Note: the PDK is modified. The flow below ran on ASAP7 with modified .lib files, in which the cells' delays, pin capacitances and power were randomly rescaled. The results are therefore not those of the original ASAP7. The other PDK files (.lef, .gds, wire RC) are unchanged.

$ cat src/rtl/serial_add_seq.sv
// serial_add_seq: bit-serial add/subtract sequencer sharing one full_adder cell, with optional saturation
module full_adder (
  output logic cout,
  output logic sum,
  input  logic a,
  input  logic b,
  input  logic cin
);
  assign sum  = a ^ b ^ cin;
  assign cout = (a & b) | (cin & (a ^ b));
endmodule

module serial_add_seq #(
  parameter int WIDTH = 16
) (
  input  logic             clk,
  input  logic             rst_n,
  input  logic             start,
  input  logic [WIDTH-1:0] a,
  input  logic [WIDTH-1:0] b,
  input  logic             sub,
  input  logic             sat,
  output logic             busy,
  output logic             done,
  output logic [WIDTH-1:0] result,
  output logic             ovfl,
  output logic             zero,
  output logic             neg
);
  localparam int CW = $clog2(WIDTH);
  typedef enum logic [1:0] {IDLE, RUN, DONE} state_t;
  state_t state;
  logic [CW-1:0] cnt;
  logic carry, sat_r, sign_a, sign_b, s, co, v, last;
  logic [WIDTH-1:0] opa, opb, sreg, raw, fin, bx;
  full_adder u_fa (.cout(co), .sum(s), .a(opa[0]), .b(opb[0]), .cin(carry));
  always_comb begin
    bx   = sub ? ~b : b;
    last = cnt == CW'(WIDTH - 1);
    raw  = {s, sreg[WIDTH-1:1]};
    v    = (sign_a == sign_b) && (raw[WIDTH-1] != sign_a);
    fin  = (sat_r && v) ? {sign_a, {(WIDTH-1){~sign_a}}} : raw;
  end
  always_ff @(posedge clk) begin
    if (!rst_n) begin
      state  <= IDLE;
      busy   <= 1'b0;
      done   <= 1'b0;
      result <= '0;
      ovfl   <= 1'b0;
      zero   <= 1'b0;
      neg    <= 1'b0;
      cnt    <= '0;
      carry  <= 1'b0;
      opa    <= '0;
      opb    <= '0;
      sreg   <= '0;
      sat_r  <= 1'b0;
      sign_a <= 1'b0;
      sign_b <= 1'b0;
    end else if (state != RUN && start) begin
      opa    <= a;
      opb    <= bx;
      carry  <= sub;
      sat_r  <= sat;
      sign_a <= a[WIDTH-1];
      sign_b <= bx[WIDTH-1];
      cnt    <= '0;
      state  <= RUN;
      busy   <= 1'b1;
      done   <= 1'b0;
    end else if (state == DONE) begin
      state <= IDLE;
      busy  <= 1'b0;
      done  <= 1'b0;
    end else if (state == RUN) begin
      sreg  <= raw;
      opa   <= opa >> 1;
      opb   <= opb >> 1;
      carry <= co;
      cnt   <= last ? cnt : cnt + 1'b1;
      if (last) begin
        result <= fin;
        ovfl   <= v;
        zero   <= fin == '0;
        neg    <= fin[WIDTH-1];
        state  <= DONE;
        done   <= 1'b1;
      end
    end
  end
endmodule

$ cat config.mk
export PLATFORM = asap7
export DESIGN_NAME = serial_add_seq
export DESIGN_NICKNAME = d
export VERILOG_FILES = /design/src/rtl/serial_add_seq.sv
export SDC_FILE = /design/constraint.sdc
export NUM_CORES = 1
export LEC_CHECK = 0
export BC_NLDM_LIB_FILES = /design/modified/asap7sc7p5t_AO_RVT_FF_nldm_211120.lib /design/modified/asap7sc7p5t_INVBUF_RVT_FF_nldm_220122.lib /design/modified/asap7sc7p5t_OA_RVT_FF_nldm_211120.lib /design/modified/asap7sc7p5t_SIMPLE_RVT_FF_nldm_211120.lib /design/modified/asap7sc7p5t_SEQ_RVT_FF_nldm_220123.lib
export BUFFER_PORTS_ARGS = -buffer_cell BUFx2_ASAP7_75t_R
export CAP_MARGIN = 20
export CORE_MARGIN = 3
export CORE_UTILIZATION = 54
export CORNER = BC
export CTS_BUF_LIST = BUFx2_ASAP7_75t_R
export DETAILED_ROUTE_END_ITERATION = 8
export GPL_TIMING_DRIVEN = 0
export MAX_ROUTING_LAYER = M5
export PLACE_DENSITY = 0.8
export SKIP_LAST_GASP = 1
export SLEW_MARGIN = 10
export SYNTH_ARGS = -nofsm -noshare
export SYNTH_HDL_FRONTEND = slang
export SYNTH_HIERARCHICAL = 1
export SYNTH_MINIMUM_KEEP_SIZE = 0
export SYNTH_SLANG_ARGS = --single-unit
$ cat constraint.sdc
# times in ps, capacitances in fF
create_clock -name clk -period 275 [get_ports clk]
set_input_delay 55 -clock clk [delete_from_list [all_inputs] [get_ports clk]]
set_output_delay 55 -clock clk [all_outputs]
set_load 2 [all_outputs]
$ cat asap7_excerpts/config.mk
# Some lines of asap7/config.mk
# The design's config.mk overrides what is set with ?=.
export DONT_USE_CELLS          = *x1p*_ASAP7* *xp*_ASAP7*
export DONT_USE_CELLS          += SDF* ICG*
export PLACE_DENSITY ?= 0.60
export MIN_ROUTING_LAYER       ?= M2
export MIN_CLK_ROUTING_LAYER   ?= M4
export MAX_ROUTING_LAYER       ?= M7
$ cat asap7_excerpts/tech.lef
# Some lines of asap7/lef/asap7_tech_1x_201209.lef
LAYER M2
  TYPE ROUTING ;
  DIRECTION HORIZONTAL ;
  WIDTH 0.018 ;
  PITCH 0.045 0.036 ;
END M2
LAYER M3
  TYPE ROUTING ;
  DIRECTION VERTICAL ;
  PITCH 0.036 ;
  WIDTH 0.018 ;
END M3
LAYER M4
  TYPE ROUTING ;
  DIRECTION HORIZONTAL ;
  PITCH 0.048 ;
  WIDTH 0.024 ;
END M4
LAYER M5
  TYPE ROUTING ;
  DIRECTION VERTICAL ;
  PITCH 0.048 ;
  WIDTH 0.024 ;
END M5
LAYER M6
  TYPE ROUTING ;
  DIRECTION HORIZONTAL ;
  PITCH 0.064 ;
  WIDTH 0.032 ;
END M6
LAYER M7
  TYPE ROUTING ;
  DIRECTION VERTICAL ;
  PITCH 0.064 ;
  WIDTH 0.032 ;
  TYPE ROUTING ;
  DIRECTION VERTICAL ;
END M7
# Some lines of asap7/lef/asap7sc7p5t_28_R_1x_220121a.lef
SITE asap7sc7p5t
  CLASS CORE ;
  SIZE 0.054 BY 0.270 ;
END asap7sc7p5t
$ cat asap7_excerpts/setRC.tcl
# Some lines of asap7/setRC.tcl
# Resistance in kohm and capacitance in fF, per um of wire. Final timing uses extracted values instead.
set_layer_rc -layer M2 -resistance 4.62311E-02 -capacitance 1.84542E-01
set_layer_rc -layer M3 -resistance 3.63251E-02 -capacitance 1.53955E-01
set_layer_rc -layer M4 -resistance 2.03083E-02 -capacitance 1.89434E-01
set_layer_rc -layer M5 -resistance 1.93005E-02 -capacitance 1.71593E-01
set_layer_rc -layer M6 -resistance 1.18619E-02 -capacitance 1.76146E-01
set_layer_rc -layer M7 -resistance 1.25311E-02 -capacitance 1.47030E-01
set_wire_rc -signal -resistance 3.23151E-02 -capacitance 1.73323E-01
set_wire_rc -clock -resistance 5.13971E-02 -capacitance 1.44549E-01
$ cat asap7_excerpts/modified/cells.lib
/* modified .lib (not the original values) */
/* Excerpt of the modified library that the flow read. Cells: for some kinds of gate, the type with
   the most total area after synthesis. Some cells of the worst setup path after layout are
   included. Some of that path's arcs have their delay table, with only the index points near the
   path's slews and loads. Further tables are examples, with their first few index points only. All
   files have the units and conditions of the first. Everything else is left out. */
/* /design/modified/asap7sc7p5t_AO_RVT_FF_nldm_211120.lib (modified) */
library (asap7sc7p5t_AO_RVT_FF_nldm_211120) {
  delay_model : table_lookup;
  capacitive_load_unit (1,ff);
  leakage_power_unit : "1pW";
  time_unit : "1ps";
  voltage_unit : "1V";
  input_threshold_pct_fall : 50;
  input_threshold_pct_rise : 50;
  nom_voltage : 0.77;
  output_threshold_pct_fall : 50;
  output_threshold_pct_rise : 50;
  slew_lower_threshold_pct_fall : 10;
  slew_lower_threshold_pct_rise : 10;
  slew_upper_threshold_pct_fall : 90;
  slew_upper_threshold_pct_rise : 90;
  lu_table_template (delay_template_7x7_x1) {
    variable_1 : input_net_transition;
    variable_2 : total_output_net_capacitance;
  }
  cell (AO21x1_ASAP7_75t_R) {
    area : 0.08748;
    leakage_power () {
      value : 91.8569;
    }
    pin (Y) {
      direction : output;
      function : "(A1 * A2) + (B)";
    }
    pin (A1) {
      direction : input;
      capacitance : 0.620008;
    }
    pin (A2) {
      direction : input;
      capacitance : 0.634173;
    }
    pin (B) {
      direction : input;
      capacitance : 0.634463;
    }
  }
  cell (AOI21x1_ASAP7_75t_R) {
    area : 0.11664;
    pin (Y) {
      direction : output;
      function : "(!A1 * !B) + (!A2 * !B)";
      timing () {
        related_pin : "A2";
        timing_sense : negative_unate;
        timing_type : combinational;
        cell_rise (delay_template_7x7_x1) {
          index_1 ("5, 10, 20, 40");
          index_2 ("0.36, 0.72");
          values ( \
            "7.28094, 8.33355", \
            "8.54211, 9.65301", \
            "10.3344, 11.643", \
            "12.9287, 14.5056" \
          );
        }
      }
    }
    pin (A1) {
      direction : input;
      capacitance : 1.23979;
    }
    pin (A2) {
      direction : input;
      capacitance : 1.08977;
    }
    pin (B) {
      direction : input;
      capacitance : 1.24162;
    }
  }
}
/* /design/modified/asap7sc7p5t_INVBUF_RVT_FF_nldm_220122.lib (modified) */
library (asap7sc7p5t_INVBUF_RVT_FF_nldm_211120) {
  lu_table_template (delay_template_7x7_x1) {
    variable_1 : input_net_transition;
    variable_2 : total_output_net_capacitance;
  }
  cell (BUFx2_ASAP7_75t_R) {
    area : 0.0729;
    leakage_power () {
      value : 133.077;
    }
    pin (Y) {
      direction : output;
      function : "A";
    }
    pin (A) {
      direction : input;
      capacitance : 0.652057;
    }
  }
  cell (BUFx3_ASAP7_75t_R) {
    area : 0.08748;
    pin (Y) {
      direction : output;
      function : "A";
      timing () {
        related_pin : "A";
        timing_sense : positive_unate;
        timing_type : combinational;
        cell_rise (delay_template_7x7_x1) {
          index_1 ("10, 20, 40");
          index_2 ("1.44, 2.88, 5.76");
          values ( \
            "12.2089, 13.7432, 16.4279", \
            "14.7177, 16.2704, 18.9668", \
            "18.0392, 19.6495, 22.3763" \
          );
        }
      }
    }
    pin (A) {
      direction : input;
      capacitance : 0.78367;
    }
  }
  cell (INVx1_ASAP7_75t_R) {
    area : 0.04374;
    leakage_power () {
      value : 44.6842;
    }
    pin (Y) {
      direction : output;
      function : "!A";
      timing () {
        related_pin : "A";
        timing_sense : negative_unate;
        timing_type : combinational;
        cell_rise (delay_template_7x7_x1) {
          index_1 ("20, 40");
          index_2 ("1.44, 2.88");
          values ( \
            "12.2479, 17.0388", \
            "16.3094, 22.7271" \
          );
        }
      }
    }
    pin (A) {
      direction : input;
      capacitance : 0.765762;
    }
  }
}
/* /design/modified/asap7sc7p5t_OA_RVT_FF_nldm_211120.lib (modified) */
library (asap7sc7p5t_OA_RVT_FF_nldm_211120) {
  lu_table_template (delay_template_7x7_x1) {
    variable_1 : input_net_transition;
    variable_2 : total_output_net_capacitance;
  }
  power_lut_template (power_template_7x7_x1) {
    variable_1 : input_transition_time;
    variable_2 : total_output_net_capacitance;
  }
  cell (OA211x2_ASAP7_75t_R) {
    area : 0.11664;
    leakage_power () {
      value : 92.2908;
    }
    pin (Y) {
      direction : output;
      function : "(A1 * B * C) + (A2 * B * C)";
      internal_power () {
        related_pin : "C";
        when : "(!A1 * A2 * B)";
        rise_power (power_template_7x7_x1) {
          index_1 ("5, 10");
          index_2 ("1.44, 2.88");
          values ( \
            "0.331363, 0.340026", \
            "0.32829, 0.33666" \
          );
        }
      }
    }
    pin (A1) {
      direction : input;
      capacitance : 0.530343;
    }
    pin (A2) {
      direction : input;
      capacitance : 0.559011;
    }
    pin (B) {
      direction : input;
      capacitance : 0.428277;
    }
    pin (C) {
      direction : input;
      capacitance : 0.438316;
    }
  }
  cell (OAI21x1_ASAP7_75t_R) {
    area : 0.11664;
    pin (Y) {
      direction : output;
      function : "(!A1 * !A2) + (!B)";
      timing () {
        related_pin : "A2";
        timing_sense : negative_unate;
        timing_type : combinational;
        cell_fall (delay_template_7x7_x1) {
          index_1 ("5, 10");
          index_2 ("2.88, 5.76");
          values ( \
            "11.5893, 17.9201", \
            "12.7036, 19.0621" \
          );
        }
      }
    }
    pin (A1) {
      direction : input;
      capacitance : 1.21443;
    }
    pin (A2) {
      direction : input;
      capacitance : 1.05734;
    }
    pin (B) {
      direction : input;
      capacitance : 1.35131;
    }
  }
}
/* /design/modified/asap7sc7p5t_SIMPLE_RVT_FF_nldm_211120.lib (modified) */
library (asap7sc7p5t_SIMPLE_RVT_FF_nldm_250407) {
  lu_table_template (delay_template_7x7) {
    variable_1 : input_net_transition;
    variable_2 : total_output_net_capacitance;
  }
  power_lut_template (power_template_7x7) {
    variable_1 : input_transition_time;
    variable_2 : total_output_net_capacitance;
  }
  cell (AND3x1_ASAP7_75t_R) {
    area : 0.08748;
    cell_leakage_power : 64.4823;
    leakage_power () {
      value : 64.4823;
    }
    pin (Y) {
      direction : output;
      function : "(A * B * C)";
    }
    pin (A) {
      direction : input;
      capacitance : 0.58799;
    }
    pin (B) {
      direction : input;
      capacitance : 0.551202;
    }
    pin (C) {
      direction : input;
      capacitance : 0.580875;
    }
  }
  cell (AND3x4_ASAP7_75t_R) {
    area : 0.20412;
    pin (Y) {
      direction : output;
      function : "(A * B * C)";
      timing () {
        related_pin : "A";
        timing_sense : positive_unate;
        timing_type : combinational;
        cell_rise (delay_template_7x7) {
          index_1 ("20, 40");
          index_2 ("2.88, 5.76, 11.52");
          values ( \
            "37.3311, 42.0925, 50.0175", \
            "43.816, 48.6787, 56.7573" \
          );
        }
      }
    }
    pin (A) {
      direction : input;
      capacitance : 0.976734;
    }
    pin (B) {
      direction : input;
      capacitance : 0.936639;
    }
    pin (C) {
      direction : input;
      capacitance : 0.968571;
    }
  }
  cell (FAx1_ASAP7_75t_R) {
    area : 0.20412;
    cell_leakage_power : 135.25;
    leakage_power () {
      value : 135.25;
    }
    pin (CON) {
      direction : output;
      function : "(!A * !B) + (!A * !CI) + (!B * !CI)";
    }
    pin (SN) {
      direction : output;
      function : "(A * B * !CI) + (A * !B * CI) + (!A * B * CI) + (!A * !B * !CI)";
      timing () {
        related_pin : "A";
        timing_sense : non_unate;
        timing_type : combinational;
        cell_fall (delay_template_7x7) {
          index_1 ("10, 20, 40");
          index_2 ("1.44, 2.88");
          values ( \
            "47.7684, 70.752", \
            "50.8403, 73.903", \
            "56.2826, 79.8144" \
          );
        }
      }
    }
    pin (A) {
      direction : input;
      capacitance : 1.79809;
    }
    pin (B) {
      direction : input;
      capacitance : 1.97294;
    }
    pin (CI) {
      direction : input;
      capacitance : 1.45314;
    }
  }
  cell (NAND2x1_ASAP7_75t_R) {
    area : 0.08748;
    cell_leakage_power : 68.6414;
    leakage_power () {
      value : 68.6414;
    }
    pin (Y) {
      direction : output;
      function : "(!A) + (!B)";
      timing () {
        related_pin : "A";
        timing_sense : negative_unate;
        timing_type : combinational;
        cell_rise (delay_template_7x7) {
          index_1 ("5, 10");
          index_2 ("0.72, 1.44, 2.88");
          values ( \
            "8.68553, 10.9281, 15.2872", \
            "10.5213, 12.7772, 17.166" \
          );
        }
      }
      internal_power () {
        related_pin : "B";
        rise_power (power_template_7x7) {
          index_1 ("5, 10");
          index_2 ("0.72, 1.44, 2.88");
          values ( \
            "0.31338, 0.342626, 0.369385", \
            "0.285821, 0.311195, 0.340708" \
          );
        }
      }
    }
    pin (A) {
      direction : input;
      capacitance : 0.971082;
    }
    pin (B) {
      direction : input;
      capacitance : 0.972495;
    }
  }
  cell (NOR2x1_ASAP7_75t_R) {
    area : 0.08748;
    cell_leakage_power : 56.4237;
    leakage_power () {
      value : 56.4237;
    }
    pin (Y) {
      direction : output;
      function : "(!A * !B)";
      timing () {
        related_pin : "A";
        timing_sense : negative_unate;
        timing_type : combinational;
        cell_rise (delay_template_7x7) {
          index_1 ("5, 10");
          index_2 ("0.72, 1.44, 2.88");
          values ( \
            "8.44325, 10.794, 15.3917", \
            "9.95984, 12.3856, 17.0063" \
          );
        }
      }
    }
    pin (A) {
      direction : input;
      capacitance : 0.936918;
    }
    pin (B) {
      direction : input;
      capacitance : 0.949603;
    }
  }
  cell (OR3x1_ASAP7_75t_R) {
    area : 0.08748;
    cell_leakage_power : 61.1576;
    leakage_power () {
      value : 61.1576;
    }
    pin (Y) {
      direction : output;
      function : "(A) + (B) + (C)";
      timing () {
        related_pin : "A";
        timing_sense : positive_unate;
        timing_type : combinational;
        cell_rise (delay_template_7x7) {
          index_1 ("5, 10");
          index_2 ("0.72, 1.44, 2.88");
          values ( \
            "11.4834, 13.876, 18.3607", \
            "13.101, 15.4967, 19.99" \
          );
        }
      }
    }
    pin (A) {
      direction : input;
      capacitance : 0.790971;
    }
    pin (B) {
      direction : input;
      capacitance : 0.741956;
    }
    pin (C) {
      direction : input;
      capacitance : 0.781984;
    }
  }
  cell (XNOR2x2_ASAP7_75t_R) {
    area : 0.16038;
    cell_leakage_power : 158.996;
    leakage_power () {
      value : 158.996;
    }
    pin (Y) {
      direction : output;
      function : "(A * B) + (!A * !B)";
      timing () {
        related_pin : "A";
        timing_sense : non_unate;
        timing_type : combinational;
        cell_rise (delay_template_7x7) {
          index_1 ("5, 10");
          index_2 ("1.44, 2.88, 5.76");
          values ( \
            "24.675, 27.3732, 32.2175", \
            "26.0499, 28.7546, 33.5939" \
          );
        }
      }
    }
    pin (A) {
      direction : input;
      capacitance : 1.158;
    }
    pin (B) {
      direction : input;
      capacitance : 1.08534;
    }
  }
}
/* /design/modified/asap7sc7p5t_SEQ_RVT_FF_nldm_220123.lib (modified) */
library (asap7sc7p5t_SEQ_RVT_FF_nldm_220123) {
  lu_table_template (delay_template_7x7) {
    variable_1 : input_net_transition;
    variable_2 : total_output_net_capacitance;
  }
  power_lut_template (passive_power_template_7x1) {
    variable_1 : input_transition_time;
  }
  cell (DFFHQNx1_ASAP7_75t_R) {
    area : 0.2916;
    leakage_power () {
      value : 117.544;
    }
    pin (QN) {
      direction : output;
      function : "IQN";
      timing () {
        related_pin : "CLK";
        timing_sense : non_unate;
        timing_type : rising_edge;
        cell_fall (delay_template_7x7) {
          index_1 ("10, 20, 40");
          index_2 ("0.72, 1.44, 2.88");
          values ( \
            "54.6685, 60.4537, 69.8139", \
            "59.0668, 64.8536, 74.2039", \
            "65.437, 71.206, 80.5542" \
          );
        }
      }
    }
    pin (CLK) {
      direction : input;
      capacitance : 0.490689;
      internal_power () {
        when : "(!D * !QN)";
        fall_power (passive_power_template_7x1) {
          index_1 ("5, 10");
          values ( \
            "0.678842, 0.673363" \
          );
        }
      }
    }
    pin (D) {
      direction : input;
      capacitance : 0.584069;
    }
    ff (IQN,IQNN) {
      clocked_on : "CLK";
      next_state : "!D";
    }
  }
}
# results with the modified .lib
### Use of the excerpt's cells after synthesis

Cells by type:

| library cell | number | area of all instances (um^2) |
|---|---|---|
| DFFHQNx1 | 76 | 22.162 |
| OA211x2 | 67 | 7.815 |
| NAND2x1 | 65 | 5.686 |
| AO21x1 | 41 | 3.587 |
| XNOR2x2 | 15 | 2.406 |
| INVx1 | 53 | 2.318 |
| BUFx2 | 28 | 2.041 |
| AOI21x1 | 17 | 1.983 |
| NOR2x1 | 22 | 1.925 |
| OR3x1 | 8 | 0.700 |
| AND3x1 | 5 | 0.437 |
| BUFx3 | 5 | 0.437 |
| FAx1 | 1 | 0.204 |
| OAI21x1 | 1 | 0.117 |
| other types (19) | 41 | 5.147 |
| all cells | 445 | 56.964 |

### Worst setup path after layout, arc by arc

Loads are pin plus wire capacitance. Wire resistance can move a delay away from a plain table lookup.

| launch | value |
|---|---|
| path type | register to register |
| launch clock arrival | 44.7 ps |

Arc by arc:

| library cell | arc | transitions | input wire delay (ps) | input slew (ps) | fanout | output load (fF) | cell delay (ps) |
|---|---|---|---|---|---|---|---|
| DFFHQNx1 | CLK to QN | rise to fall | 0.0 | 25.8 | 1 | 0.97 | 62.9 |
| INVx1 | A to Y | fall to rise | 0.1 | 23.1 | 2 | 2.69 | 17.2 |
| FAx1 | A to SN | rise to fall | 0.1 | 22.6 | 1 | 2.26 | 64.4 |
| INVx3 | A to Y | fall to rise | 0.2 | 62.1 | 6 | 5.76 | 21.5 |
| AND3x4 | A to Y | rise to rise | 1.1 | 27.7 | 2 | 1.83 | 38.0 |
| BUFx3 | A to Y | rise to rise | 0.3 | 16.1 | 2 | 2.04 | 14.3 |
| OAI21x1 | A2 to Y | rise to fall | 0.1 | 7.1 | 4 | 4.75 | 16.0 |
| BUFx6f | A to Y | fall to fall | 0.7 | 33.2 | 10 | 11.47 | 21.5 |
| AOI21x1 | A2 to Y | fall to rise | 1.9 | 14.7 | 1 | 0.69 | 10.5 |
| OA211x2 | A2 to Y | rise to rise | 0.1 | 15.0 | 1 | 0.70 | 22.0 |

| end of the path | value |
|---|---|
| arrival time | 337.7 ps |
| required time | 309.2 ps |
| path slack | -28.5 ps |

# results with the modified .lib
==> results.txt <==
----------------------------------------------------
[Status]
  Result of the run ... finished with violations
  Violated checks ... negative setup slack

[Clock tree]
  Number of instances resized during post-cts repair ... 0
  H-tree depth ... 3
  Clock slew seen by the registers of the worst setup and hold paths ... 26 ps
  Root Buffer ... BUFx2_ASAP7_75t_R
  CTS Sinks ... 76
  Buffers from clock root to sink, at most ... 2
  Clock latency of the later-clocked register in the worst-skew pair ... 45 ps
  CTS Buf Count ... 9
  TritonCTS clock tree ... built

[Cells and area]
  Multi-input logic area ... 29.1 µm²
  Layout net count ... 556
  Share of post-route cells with drive strength above 1 ... 41.3%
  Sequential cell area ... 22.2 µm²
  Layout overhead on the synthesized area ... 14.2%
  Leading cell type in the layout, fill and taps excluded ... BUFx2_ASAP7_75t_R
  FILL cells ... 564
  Ant. Diodes ... 0
  Top library cells by usage in the layout, fill and taps aside ... BUFx2_ASAP7_75t_R (93), DFFHQNx1_ASAP7_75t_R (76), OA211x2_ASAP7_75t_R (67)
  Core Util, Final ... 63.8%

[Timing]
  RSZ-0062 raised after global routing ... true
  Shortest clock period the worst path allows after layout ... 303 ps
  Final Setup Violations ... 18
  Final hold vios ... 0
  Post-route clock period utilization ... 110%
  Summed negative setup slack over all endpoints ... -435 ps
  Clock skew ... 3.83 ps
  Actual transition at the worst max-transition pin ... 77.1 ps
  Number of pins with negative max-slew slack in the final report ... 0
  Worst relative slew slack ... 75.9%
  Final worst-path setup slack ... -28.5 ps
  Achievable clock frequency ... 3.29 GHz

[Power]
  Power per Cell Area ... 13600 nW/µm²
  Total power of the final layout ... 0.885 mW
  Standby leakage power ... 42.3 nW
  Maximum resistive drop on vdd ... 4.00 mV

[Worst setup path]
  Worst-path maximum fanout ... 10
  Critical-path cell with the highest stage delay ... FAx1_ASAP7_75t_R
  Endpoint of the most critical register-to-register path ... result[1]
  Count of cells along the worst register-to-register path ... 9
  Arrival @ worst endpoint ... 338 ps
  Critical path data required time ... 309 ps
  Sort of element at the start of the critical path ... flip-flop
  FF-to-FF setup slack ... -28 ps
  Category of the most critical setup path ... flip-flop to flip-flop
  Launching element of the worst setup path ... carry
  Max stage delay on crit path ... 64 ps
  Launch point of the worst reg-to-reg path ... carry
  Cell breakdown of the critical path ... INVx1 > FAx1 > INVx3 > AND3x4 > BUFx3 > OAI21x1 > BUFx6f > AOI21x1 > OA211x2
  Endpoint class of the critical path ... flip-flop

[GRT]
  Pin count of the biggest net entering global routing ... 13
  Wire length of the first global-routing pass ... 1.80 mm
  Leftover overflow at the end of global routing ... 0
  Vias in the first global route ... 3753
  Aggregate global-route resource usage ... 6.74%

[Yosys]
  #FFs+latches synth ... 76
  Synth warnings ... 33
  Synth cell types ... 33
  Average instance area after synthesis ... 0.128 µm²
  Post-Synthesis Net Count ... 483
  Cell area after technology mapping ... 57.0 µm²
  Register area share after synthesis ... 38.9%
  Number of standard cells after synthesis ... 445

[Floorplan]
  Number of placed I/O pins ... 58
  Height of the chip ... 16.3 µm
  Site Rows ... 37
  Die outline area ... 265 µm²
  Core area ... 102 µm²
  Starting Density ... 55.9%
  Horiz. Die Dim ... 16.3 µm

[Drt]
  Detailed-routing wirelength on M2 ... 453 µm
  Routed vias/inst ... 6.70
  Detail Route M3 WL ... 513 µm
  WL final ... 1.14 mm
  Via count ... 4000
  Routed wire length per instance ... 1.90 µm
  Total M4 wirelength after detailed routing ... 102 µm
  Post-route antenna net violation count ... 0
  Number of optimization iterations in the first detailed-route pass ... 3
  DRC violations left ... 0
  Iter 0 DRT Violations ... 60

[Placed design]
  Count of buffers from port buffering ... 55
  Placement Setup Slack ... -33.5 ps
  GPL Wtd Cong ... 0.606
  Dpl hpwl ... 878 µm

[Min path]
  Hold Crit Start ... sat
  Hold path endpoint ... sat_r
  Worst Hold Depth ... 2
  HP Class ... input port to flip-flop

[Job]
  Max-cap violations ... 0

----------------------------------------------------
-- worst max-delay path by stage --
stage / slack [ps] / to / cells past startpoint
final: -28 / result[1] / 9
after global routing: -37 / result[5] / 9
after CTS: -27 / result[7] / 9
after detailed placement: -33 / zero / 8
after global placement: -32 / zero / 8
after floorplan: -21 / result[11] / 9
-- Yosys cell counts, drive strengths merged --
cell    instances  area share, %
DFFHQN         76             39
OA211          67             14
NAND2          65             10
INV            56            4.5
AO21           41            6.3
BUF            38            5.8
NOR2           22            3.4
AOI21          17            3.5
XNOR2          15            4.2
OA21            8            1.4
OR3             8            1.2
AND3            6           0.95
AND2            4           0.72
AOI211          4            1.2
AND5            3           0.61
NOR3            3           0.84
AND4            2           0.36
OR2             2           0.31
OR5             2           0.41
AO22            1           0.23
AO31            1           0.41
FA              1           0.36
OAI21           1           0.20
OR4             1           0.18
XOR2            1           0.28
-- critical path, delay by kind of cell (launching register included) --
family                     cells  cell delay (ps)
buffers and inverters          4               75
adders and majority gates      1               64
DFF                            1               63
AOI/OAI and AO/OA              3               48
and+or+nand+nor                1               38
-- where the power goes --
part | internal [mW] | switching [mW]
clock | 0.0716 | 0.144
combinational | 0.133 | 0.0948
sequential | 0.418 | 0.0231
total | 0.623 | 0.262
-- cells by family (layout without fill, tap and decap cells) --
kind of cell | Yosys count | in the layout | share of synthesized area, %
buf+inv | 94 | 172 | 10.3
simple gates | 118 | 118 | 19.0
fa+ha+maj | 1 | 1 | 0.358
compound gates | 140 | 140 | 27.0
xor+xnor | 16 | 16 | 4.50
flops | 76 | 76 | 38.9
-- repair_timing --
item                                    CTS  global route
hold buffers                              0             0
endpoints found under the setup margin   17            18
setup buffers                             6             1
pin swaps                                 3             2
-- per-stage QoR --
step                      area (µm²)  hold slack (ps)  std cells
after floorplan                 57.1             56.1        445
after global placement          63.3             57.4        574
after detailed placement        63.3             58.6        574
after CTS                       65.0             20.2        596
after global routing            65.1             17.3        597
final                           65.1             21.0        597
-- flip-flops by register name (all words and copies together), names as in the netlist --
| name | flops |
|---|---|
| sign_b | 1 |
| sign_a | 1 |
| state | 2 |
| opa | 16 |
| sat_r | 1 |
| opb | 16 |
| sreg | 15 |
| zero | 1 |
| result | 16 |
| cnt | 4 |
| busy | 1 |
| ovfl | 1 |
| carry | 1 |
-- area by class of cell --
cell class                      instances  share of cell area, %
Multi-Input combinational cell        275                   44.7
Clock buffer                           10                   1.12
Clock inverter                          6                  0.560
Buffer                                 38                   5.15
Timing Repair Buffer                   62                   7.19
Inverter                               56                   3.92
Sequential cell                        76                   34.1
Tap cell                               74                   3.32
-- per-layer routing --
metal	vias up	GRT usage [%]	share of wire [%]
M2	2117	11.2	40
M6	0	-	0
M1	1639	-	-
M3	200	9.47	45
M5	0	2.62	5.8
M7	-	-	0
M4	44	2.14	9.0
No activity file was read; power rests on OpenSTA's default activity.
